--- config.mk ---
export PLATFORM = asap7
export DESIGN_NAME = pipe_hazard_ctrl
export DESIGN_NICKNAME = d
export VERILOG_FILES = /design/src/rtl/pipe_ctrl_pkg.sv /design/src/rtl/pipe_hazard_ctrl_sat_counter.sv /design/src/rtl/pipe_hazard_ctrl.sv
export SDC_FILE = /design/constraint.sdc
export NUM_CORES = 1
export LEC_CHECK = 0
export BUFFER_PORTS_ARGS = -buffer_cell BUFx4_ASAP7_75t_R
export CAP_MARGIN = 20
export CELL_PAD_IN_SITES_DETAIL_PLACEMENT = 2
export CELL_PAD_IN_SITES_GLOBAL_PLACEMENT = 2
export CORE_MARGIN = 1
export CORE_UTILIZATION = 35
export CORNER = BC
export CTS_BUF_LIST = BUFx4_ASAP7_75t_R
export CTS_CLUSTER_DIAMETER = 15
export CTS_CLUSTER_SIZE = 10
export DETAILED_ROUTE_END_ITERATION = 8
export GPL_ROUTABILITY_DRIVEN = 0
export PLACE_DENSITY = 0.87
export SETUP_SLACK_MARGIN = 30.0
export SLEW_MARGIN = 20
export SYNTH_ARGS = -nofsm -noshare
export SYNTH_HDL_FRONTEND = slang
export SYNTH_SLANG_ARGS = --single-unit
--- constraint.sdc ---
# times in ps, capacitances in fF
create_clock -name clk_i -period 260 [get_ports clk_i]
set_input_delay 52 -clock clk_i [delete_from_list [all_inputs] [get_ports clk_i]]
set_output_delay 52 -clock clk_i [all_outputs]
set_load 2 [all_outputs]
--- src/rtl/pipe_ctrl_pkg.sv ---
// Shared types for the pipeline stall/flush sequencer.
package pipe_ctrl_pkg;

  typedef enum logic {
    RUN      = 1'b0,
    MEM_WAIT = 1'b1
  } state_e;

  localparam logic [4:0] REG_X0 = 5'd0;

endpackage

--- src/rtl/pipe_hazard_ctrl_sat_counter.sv ---
// Saturating up-counter with synchronous clear; holds at all-ones instead of wrapping.
module sat_counter #(
  parameter int W = 16
) (
  input  logic         clk_i,
  input  logic         rst_i,
  input  logic         inc,
  input  logic         clr,
  output logic [W-1:0] value
);

  // NOTE: sequential state is updated with non-blocking assignments only.
  always_ff @(posedge clk_i) begin
    if (rst_i || clr) begin
      value <= '0;
    end else if (inc && (value != '1)) begin
      value <= value + 1'b1;
    end
  end

endmodule

--- src/rtl/pipe_hazard_ctrl.sv ---
// Stall/flush sequencer for the 5-stage pipeline: load-use, branch redirect
// and data-memory freeze, with saturating event counters and a sticky timeout.
module pipe_hazard_ctrl
  import pipe_ctrl_pkg::*;
#(
  parameter int CNT_W       = 16,
  parameter int MEM_TIMEOUT = 64
) (
  input  logic             clk_i,
  input  logic             rst_i,
  input  logic [4:0]       ifid_rs1_i,
  input  logic [4:0]       ifid_rs2_i,
  input  logic             ifid_use_rs1_i,
  input  logic             ifid_use_rs2_i,
  input  logic             idex_memread_i,
  input  logic [4:0]       idex_rd_i,
  input  logic             branch_taken_i,
  input  logic             dmem_req_i,
  input  logic             dmem_ready_i,
  output logic             pc_write_o,
  output logic             ifid_stall_o,
  output logic             ifid_flush_o,
  output logic             idex_stall_o,
  output logic             idex_flush_o,
  output logic             exmem_stall_o,
  output logic [CNT_W-1:0] stall_cnt_o,
  output logic [CNT_W-1:0] flush_cnt_o,
  output logic             timeout_o
);

  localparam int WAIT_W = $clog2(MEM_TIMEOUT + 1);
  localparam logic [WAIT_W-1:0] WAIT_LAST = WAIT_W'(MEM_TIMEOUT - 1);

  state_e            state, next_state;
  logic              freeze, load_use;
  logic [WAIT_W-1:0] wait_cnt;

  always_comb begin
    // NOTE: every combinational output gets a default first so no latch is inferred.
    pc_write_o    = 1'b1;
    ifid_stall_o  = 1'b0;
    ifid_flush_o  = 1'b0;
    idex_stall_o  = 1'b0;
    idex_flush_o  = 1'b0;
    exmem_stall_o = 1'b0;
    next_state    = RUN;

    freeze   = (state == RUN && dmem_req_i && !dmem_ready_i) ||
               (state == MEM_WAIT && !dmem_ready_i);
    load_use = idex_memread_i && (idex_rd_i != REG_X0) &&
               ((ifid_use_rs1_i && ifid_rs1_i == idex_rd_i) ||
                (ifid_use_rs2_i && ifid_rs2_i == idex_rd_i));

    // Branch is checked after load-use: its ID operands are stale during a load-use stall.
    if (rst_i) begin
      next_state = RUN;
    end else if (freeze) begin
      pc_write_o    = 1'b0;
      ifid_stall_o  = 1'b1;
      idex_stall_o  = 1'b1;
      exmem_stall_o = 1'b1;
      next_state    = MEM_WAIT;
    end else if (load_use) begin
      pc_write_o   = 1'b0;
      ifid_stall_o = 1'b1;
      idex_flush_o = 1'b1;
    end else if (branch_taken_i) begin
      ifid_flush_o = 1'b1;
    end
  end

  always_ff @(posedge clk_i) begin
    if (rst_i) begin
      state     <= RUN;
      timeout_o <= 1'b0;
    end else begin
      state <= next_state;
      if (state == MEM_WAIT && wait_cnt == WAIT_LAST) begin
        timeout_o <= 1'b1;
      end
    end
  end

  sat_counter #(.W(WAIT_W)) u_wait_cnt (
    .clk_i (clk_i),
    .rst_i (rst_i),
    .inc   (state == MEM_WAIT),
    .clr   (next_state == RUN),
    .value (wait_cnt)
  );

  sat_counter #(.W(CNT_W)) u_stall_cnt (
    .clk_i (clk_i),
    .rst_i (rst_i),
    .inc   (!pc_write_o),
    .clr   (1'b0),
    .value (stall_cnt_o)
  );

  sat_counter #(.W(CNT_W)) u_flush_cnt (
    .clk_i (clk_i),
    .rst_i (rst_i),
    .inc   (ifid_flush_o),
    .clr   (1'b0),
    .value (flush_cnt_o)
  );

endmodule

---- After elaboration in Yosys (flattened, before gate mapping) ----
Cells that the tools add are included.
word-level totals
  flip-flop bits (word level) ............. 41
  logic and storage cells ................. 47
cells by class
  $add $sub $neg .......................... 3
  equal/unequal tests ..................... 6
  mux-type cells .......................... 14
  bitwise gates (word level) .............. 2
  reductions and logical operators ........ 17
operators with widths
  cell                   number
  $add 16x1->16 const B  2
  $ne 16x16->1 const B   2
  $mux 1                 14
  $logic_and 1x1->1      11
  $eq 5x5->1             2
  $add 7x1->7 const B    1
  $eq 7x6->1 const B     1
  $ne 7x7->1 const B     1
  $reduce_bool 5->1      1
  $logic_or 1x1->1       3
  $logic_not 1->1        2
  $not 1->1              2

---- Longest topological paths before layout ----
Gate-level depths: netlist of run 1.
  word-level depth ........................ 9
  mapped depth ............................ 8
  gate-level depth less buffers ........... 7

---- Hierarchy ----
From an unflattened synthesis of run 1, not the netlist that was laid out.
unflattened totals
  cells, all modules ...................... 286
  area total of the unflattened synthesis .. 35.925 µm²
modules (own cells, without submodules)
  module                          times used  cells each  area an instance (µm²)  sequential area each (µm²)
  sat_counter at u_flush_cnt ...  2           104         13.166                  4.666
  sat_counter at u_wait_cnt       1           39          5.059                   2.041
  pipe_hazard_ctrl                1           39          4.534                   0.583

---- Worst setup path before layout of run 1 ----
No wires, ideal clock.
  path type ............................... reg-to-reg
  start point ............................. register u_flush_cnt.value[2]
  end point ............................... register u_flush_cnt.value[4]
  library setup time ...................... 15.2 ps
  arrival time ............................ 228.4 ps
  required time ........................... 244.8 ps
  setup slack ............................. 16.4 ps
  stages on the path, launching flop included .. 9
  clock period less this slack ............ 243.6 ps
  path through ............................ DFFHQNx1 OR4x1 BUFx6f OR5x2 NOR3x2 AOI211x1 BUFx6f NAND2x1 AND3x2
between the ends
  longest elaborated chain between the ends .. 2
  elaborated cells on any way between the ends .. 3
  those cells by class .................... 1 x add/sub; 1 x eq/ne; 1 x reduce/logical
RTL lines
  item                                                   line                                RTL
  start, declared                                        pipe_hazard_ctrl_sat_counter.sv:9   output logic [W-1:0] value
  start signal, assigned                                 pipe_hazard_ctrl_sat_counter.sv:17  value <= value + 1'b1;
  branches (longest 2 deep; another with $add 16x1->16)  --
Several ways; the timed one is not identified.
A chain may end at the register's enable or synchronous reset.

---- Worst setup path in the final report of run 1 ----
  start point ............................. input idex_rd_i[4]
  end point ............................... output idex_flush_o
between the ends
  longest elaborated chain between the ends .. 7
  elaborated cells on any way between the ends .. 11
  those cells by class .................... 2 x eq/ne; 3 x mux; 6 x reduce/logical
RTL lines
  item                                         line                                            RTL
  start, declared                              pipe_hazard_ctrl.sv:16                          input logic [4:0] idex_rd_i,
  $eq 5x5->1, on equally long branches         pipe_hazard_ctrl.sv:51, pipe_hazard_ctrl.sv:52
  $logic_and 1x1->1, on equally long branches  pipe_hazard_ctrl.sv:51, pipe_hazard_ctrl.sv:52
  $logic_or 1x1->1                             pipe_hazard_ctrl.sv:51                          ((ifid_use_rs1_i && ifid_rs1_i == idex_rd_i) ||
  $logic_and 1x1->1 *                          pipe_hazard_ctrl.sv:50                          load_use = idex_memread_i && (idex_rd_i != REG_X0) &&
  $mux 1 *                                     pipe_hazard_ctrl.sv:63                          end else if (load_use) begin
  $mux 1 *                                     pipe_hazard_ctrl.sv:57                          end else if (freeze) begin
  $mux 1 *                                     pipe_hazard_ctrl.sv:55                          if (rst_i) begin
  end, declared                                pipe_hazard_ctrl.sv:24                          output logic idex_flush_o,
Every way passes the cells marked *; elsewhere a longest branch is shown, timed or not.

==> metrics.md, run 1 <==
| Metric | Value |
|---|---|
| Die area | `139 um^2` |
| Synth Register Bits | `slightly above 40` |
| Starting DRT DRC Count | `a little over 50` |
| Area grow syn2layout | `35.3%` |
| Clk slew on worst S/H paths | `~17 ps` |
| WL final | `~840 um` |
| Largest net degree at the start of global routing | `17` |
| IO Port Bufs | `slightly above 60` |
| Clock buffer depth | `2` |
| Final WS setup | `approximately 21 ps` |
| WL M2 | `319 um` |
| Std-Cell Rows | `35` |
| Avg WL per Cell | `1.99 um` |
| Max Cap Violations | `0` |
| CP Data Required Time | `about 210 ps` |
| Final setup vio count | `0` |
| Top post-synthesis cells by area | `DFFHQNx1 36%, INVx1 6.3%, XNOR2x2 5.8%` |
| Vias per Instance | `approximately 6.3` |
| Top cell type's share of synthesized area | `a little over a third` |
| Fin area | `roughly 45 um^2` |
| Total via count in the routed design | `2644` |
| Final Hold Vio Count | `0` |
| Die X-Extent | `11.8 um` |
| Core ar. | `about 90 um^2` |
| First-pass GRT wire length | `approximately 1300 um` |
| Seq/Total Area, Yosys | `~36%` |
| Num CTS Buffers | `5` |
| Synth unique cells | `35` |
| Final worst path period share | `between 90 and 100%` |
| Fin crit period | `roughly 240 ps` |
| Drt pass-1 iters | `3` |
| Outcome | `finished, final reports clean` |
| CTS root buf | `BUFx4` |
| Total inserted antenna cells | `0` |
| M3 routed WL | `~430 um` |
| Critical path endpoint category | `output port` |
| Setup TNS | `0 ps` |
| Setup crit start kind | `input port` |
| Peak VDD IR | `0.00283 V` |
| Die H | `roughly 12 um` |
| Fin. max-slew vios | `0` |
| Gr usage total | `7.26%` |
| Initial Util | `36.4%` |
| Final antenna-violating net count | `0` |
| Hpwl dp | `a little over 600 um` |
| Post-DP Area | `approximately 42 um^2` |
| Cell Pwr Density | `~9600 mW/mm^2` |
| Slew @ Worst Pin | `~49 ps` |
| Syn Nets | `284` |
| Fin Clk Skew | `~2.5 ps` |
| Cell count after synthesis | `~260` |
| CP arrival | `between 150 and 200 ps` |
| Nets | `around 370` |
| Fmax | `4.19 GHz` |
| Worst skew pair latency | `42 ps` |
| YS warnings | `1` |
| Io pins | `62` |
| Avg Synthesized Cell Area | `roughly 0.13 um^2` |
| M4 WL | `57 um` |
| Sink Count | `41` |
| Htree depth | `2` |
| Leakage | `around 0.031 uW` |
| TritonCTS clock tree | `done` |
| Worst setup path class | `input port to output port` |
| Worst hold slack | `slightly below 30 ps` |
| Global route overflow | `0` |
| Yosys top cell by area | `DFFHQNx1` |
| Slew margin rel. | `84.8%` |
| Max FO, Critical Path | `4` |
| Number of global-route vias before repair | `2755` |
| Share of layout cells above drive strength 1 | `a little under half` |
| RSZ-0062 raised after global routing | `yes` |
| DRC viols | `0` |
| Pwr Total | `436 uW` |
| Syn Std Cell Area | `33.4 um^2` |
| Worst Hold Class | `input port to register` |
| Place WS | `between 5 and 6 ps` |
==> where the power goes <==
group / internal (uW) / switching [uW] / total [uW]
clock network: 47.8 / 77.3 / 125
registers: 239 / 1.21 / 240
logic: 40.6 / 30.2 / 70.8
total: 327 / 109 / 436
==> path summary, 6_finish.rpt <==
check,startpoint,endpoint,slack (ps),cells past startpoint
setup / recovery,idex_rd_i[4],idex_flush_o,21,7
hold / removal,rst_i,u_flush_cnt.value[7]$_SDFFE_PP0P_,29,2
setup reg to reg,u_stall_cnt.value[1]$_SDFFE_PP0P_,u_stall_cnt.value[14]$_SDFFE_PP0P_,31,7
hold reg to reg,u_wait_cnt.value[6]$_SDFFE_PP0P_,u_wait_cnt.value[6]$_SDFFE_PP0P_,37,1
==> final cells by class <==
type | instances | area (um^2)
Fill cell | 586 | 46.6
Multi-Input combinational cell | 163 | 18.8
Sequential cell | 41 | 12.0
Timing Repair Buffer | 91 | 9.80
Inverter | 48 | 2.10
Tap cell | 70 | 2.04
Clock buffer | 5 | 0.510
Clock inverter | 1 | 0.0583
==> cells in the final DEF (no fill, tap or decap), types with 5 or more instances in the layout <==
cell      count
OA21x2        6
AOI21x1       9
BUFx4        51
NOR2x1        7
NOR3x1        5
OR3x1        15
XNOR2x2      12
OR4x1         6
AND2x2        9
INVx1        48
BUFx6f        7
BUFx3        27
AND3x1       13
OAI21x1       9
OA211x2      11
BUFx4f        8
OR2x2         6
DFFHQNx1     41
AO21x1       16
==> critical path, cell delays in order <==
cell     delay, ps
BUFx12f         10
XNOR2x2         20
AND4x1          25
AO32x2          27
AND2x2          16
AND3x1          21
BUFx4f          15
==> flip-flops by register name, indices dropped and copies added (netlist names) <==
| register | flops |
|---|---|
| u_flush_cnt.value | 16 |
| u_stall_cnt.value | 16 |
| u_wait_cnt.value | 7 |
| state | 1 |
| timeout_o | 1 |
==> repair_timing <==
| item | CTS | global route |
|---|---|---|
| resized for setup | 24 | 5 |
| gates cloned | 0 | 0 |
| setup endpoints to repair | 6 | 20 |
| setup buffers | 8 | 11 |
| pin swaps | 16 | 9 |
| hold buffers | 0 | 0 |
==> kinds of logic (layout without fill, tap and decap cells) <==
group           Yosys count  count (layout)  share of synthesized area [%]
compound gates           63              63                           22.7
flops                    41              41                           35.8
buf+inv                  57             145                           8.72
xor+xnor                 14              14                           6.72
simple gates             86              86                           26.1
==> metrics by stage <==
step                instances  utilization [%]
finish                    419             49.3
global route              419             49.3
CTS                       408             47.8
detailed placement        394             45.7
global placement          394             45.7
floorplan                 261                -
==> routing by layer <==
metal / GRT usage [%] / share of wire, %
M2: 14.7 / 38
M3: 15.4 / 51
M4: 2.92 / 6.8
M5: 2.24 / 3.8
M6: 0 / 0
M7: 0 / 0
==> Yosys cell counts <==
cell      instances
BUFx3             1
INVx1            48
OR5x1             3
AOI211x1          4
XOR2x2            2
OR2x2             6
NAND3x1           1
AOI221x1          1
OA21x2            6
AO21x1           16
OR5x2             2
OAI21x1           9
AOI21x1           9
OR4x2             1
OR3x4             1
NOR2x1            7
AO31x2            3
OA211x2          11
AO32x1            2
AND4x1            2
OR4x1             6
BUFx2             6
AO211x2           1
OR3x1            17
BUFx6f            2
AND3x2            4
NOR3x1            6
AO32x2            1
XNOR2x2          12
NAND2x1           4
AND2x2           10
AND3x1           13
DFFHQNx1         41
AND5x1            2
NOR3x2            1
Note: power is estimated with default switching activity, not from simulation.
==> run 2, diff against run 1 <==
Settings changed: CTS_BUF_LIST BUFx4_ASAP7_75t_R to BUFx8_ASAP7_75t_R, SETUP_SLACK_MARGIN 30.0 to unset.
==> run 2 against run 1 <==
Flip-flop and latch count unchanged. Sequential share of layout area up 1.2 points. Critical path depth is the same. Critical path type unchanged. Largest cell class unchanged.
==> metrics.md, run 2 (same netlist as run 1, synthesis figures left out) <==
| Metric | Value |
|---|---|
| Worst setup path class | `input port to output port` |
| Htree depth | `2 (unchanged)` |
| Cts repair resizes | `0 (-100%)` |
| CP cell instances | `BUFx4 -> XNOR2x2 -> AND4x1 -> AO32x2 -> AND2x2 -> AND3x1 -> BUFx4` |
| Hold Path End | `u_stall_cnt.value[10]$_SDFFE_PP0P_` |
| Share of total power in the clock network | `38.6% (+9.9 points)` |
| Vias per Instance | `6.40 (+1.4%)` |
| Final setup vio count | `0 (unchanged)` |
| Clk slew on worst S/H paths | `13 ps (-4 ps)` |
| Sw power | `113 uW (+3.8%)` |
| Final Hold Vio Count | `0 (unchanged)` |
| Outcome | `finished, final reports clean` |
| Max Cap Violations | `0 (unchanged)` |
| Die H | `11.8 um (unchanged)` |
| Top sig layer | `M5` |
| WHS Path Cells | `2 (unchanged)` |
| Slew @ Worst Pin | `63.8 ps (+15.0 ps)` |
| RR Endpoint | `u_stall_cnt.value[5]$_SDFFE_PP0P_` |
| Delay-heaviest family, CP | `simple AND/OR/NAND/NOR gates` |
| Hold_sp | `rst_i` |
| CP arrival | `200 ps (+14 ps)` |
| Io pins | `62 (unchanged)` |
| Combinational power share | `12.5% (-3.8 points)` |
| Commonest non-fill, non-tap cell in the layout | `BUFx4` |
| IO Port Bufs | `61 (unchanged)` |
| Share of layout cells above drive strength 1 | `42.5% (-3.6 points)` |
| Sw Share | `22.9% (-2.1 points)` |
| Worst Hold Class | `input port to register` |
| Largest net degree at the start of global routing | `18 (+1)` |
| CTS root buf | `BUFx8` |
| Avg WL per Cell | `1.93 um (-3.4%)` |
| Initial Util | `36.4% (unchanged)` |
| Post-CTS setup buffers | `0 (-8)` |
| CP max stage cell | `AO32x2` |
| Final worst path period share | `97.0% (+5.3 points)` |
| Buffers and inverters on the worst path | `2 (unchanged)` |
| Peak VDD IR | `0.00343 V (+21%)` |
| Fin. max-slew vios | `0 (unchanged)` |
| Fmax | `3.96 GHz (-5.4%)` |
| Die area | `139 um^2 (unchanged)` |
| Nets | `356 (-4.6%)` |
| Cell Pwr Density | `11400 mW/mm^2 (+19%)` |
| Largest stage delay, worst path | `30 ps (+3 ps)` |
| Hold Buf Count CTS | `0 (unchanged)` |
| Total inserted antenna cells | `0 (unchanged)` |
| Share of power burned in registers | `48.9% (-6.1 points)` |
| Fin Clk Skew | `1.85 ps (-0.698 ps)` |
| WL M2 | `296 um (-7.2%)` |
| Worst skew pair latency | `37 ps (-6 ps)` |
| Hpwl dp | `612 um (-0.68%)` |
| Worst reg2reg setup slack | `19 ps (-12 ps)` |
| Num CTS Buffers | `5 (unchanged)` |
| M4 WL | `33 um (-42%)` |
| Std-Cell Rows | `35 (unchanged)` |
| Internal Power | `381 uW (+16%)` |
| Leakage | `0.0285 uW (-9.2%)` |
| M3 routed WL | `406 um (-4.7%)` |
| DRC viols | `0 (unchanged)` |
| Drt pass-1 iters | `3 (unchanged)` |
| Total via count in the routed design | `2585 (-2.2%)` |
| Area grow syn2layout | `29.4%` |
| Die X-Extent | `11.8 um (unchanged)` |
| Sink Count | `41 (unchanged)` |
| Critical path endpoint category | `output port` |
| Fin crit period | `252 ps (+13.7 ps)` |
| CP Data Required Time | `208 ps (about the same)` |
| Gr usage total | `7.07% (-0.19 points)` |
| Worst path depth | `7 (unchanged)` |
| Top flop regs | `u_flush_cnt.value: 16 flops, u_stall_cnt.value: 16 flops, u_wait_cnt.value: 7 flops` |
| Worst flop-to-flop path startpoint | `u_stall_cnt.value[3]$_SDFFE_PP0P_` |
| WL final | `778 um (-6.8%)` |
| Number of global-route vias before repair | `2773 (+0.65%)` |
| Setup TNS | `0 ps (unchanged)` |
| First-pass GRT wire length | `1280 um (-2.2%)` |
| Most frequent cells in the layout | `61 x BUFx4, 49 x INVx1, 41 x DFFHQNx1` |
| Most used cell, CP | `BUFx4` |
| Slew margin rel. | `80.1% (-4.7 points)` |
| Post-Layout Cell Count | `404 (-3.6%)` |
| R2R cell count | `7 (unchanged)` |
| Global route overflow | `0 (unchanged)` |
| Starting DRT DRC Count | `47 (-7.8%)` |
| Max FO, Critical Path | `5 (+1)` |
| Final antenna-violating net count | `0 (unchanged)` |
| Final WS setup | `7.72 ps (-13.7 ps)` |
| Clock buffer depth | `2 (unchanged)` |
| Setup crit start kind | `input port` |
| Core ar. | `91.9 um^2 (unchanged)` |
| Place WS | `8.14 ps (+2.76 ps)` |
| RSZ-0062 raised after global routing | `no` |
| Cells after DPL | `396 (+0.51%)` |
| TritonCTS clock tree | `done` |
-- run 2: cell types whose count changed in the layout (fill, tap and decap cells not counted), moves of 2 or more --
cell / before / now
BUFx3: 27 / 12
BUFx4: 51 / 61
BUFx4f: 8 / 0
BUFx6f: 7 / 1
BUFx8: 0 / 6
BUFx12f: 3 / 0
OR3x1: 15 / 17
OR3x2: 2 / 0
-- run 2: worst max path at each step --
stage	start	endpoint	slack, ps
after detailed placement	idex_rd_i[4]	idex_flush_o	8
after floorplan	u_flush_cnt.value[2]$_SDFFE_PP0P_	u_flush_cnt.value[4]$_SDFFE_PP0P_	16
after global routing	idex_rd_i[4]	ifid_stall_o	4
after CTS	idex_rd_i[4]	idex_flush_o	8
after global placement	idex_rd_i[4]	idex_flush_o	9
final	idex_rd_i[4]	idex_flush_o	8
-- run 2: layer usage --
| metal | global-route usage (%) | vias to the layer above |
|---|---|---|
| M7 | 0 | - |
| M6 | 0 | 0 |
| M5 | 2.78 | 0 |
| M4 | 1.40 | 47 |
| M3 | 15.9 | 114 |
| M2 | 14.0 | 1384 |
| M1 | - | 1040 |
-- run 2: through the flow --
stage	cell area [um^2]	total power [uW]	utilization [%]	hold WS, ps
after global placement	42.1	310	45.8	36.0
after detailed placement	42.1	311	45.8	36.9
after floorplan	33.4	287	-	35.2
final	43.2	494	47.1	35.2
after global routing	43.2	505	47.1	35.3
after CTS	43.2	497	47.1	34.8
-- run 2: area by class of cell --
cell class                 count  area (um^2)
timing repair buffer          74         7.42
fill                         619         48.6
multi-input combinational    163         18.6
inverter                      48         2.10
tap                           70         2.04
sequential                    41         12.0
clock buffer                   6         1.05
clock inverter                 2        0.117
-- run 2: power by group through the flow --
stage	Clock [uW]	Combinational, uW	Sequential (uW)
floorplan	0	37.7	249
global placement	0	61.0	249
detailed placement	0	61.7	249
CTS	193	62.2	241
global route	200	64.4	241
finish	191	61.7	241
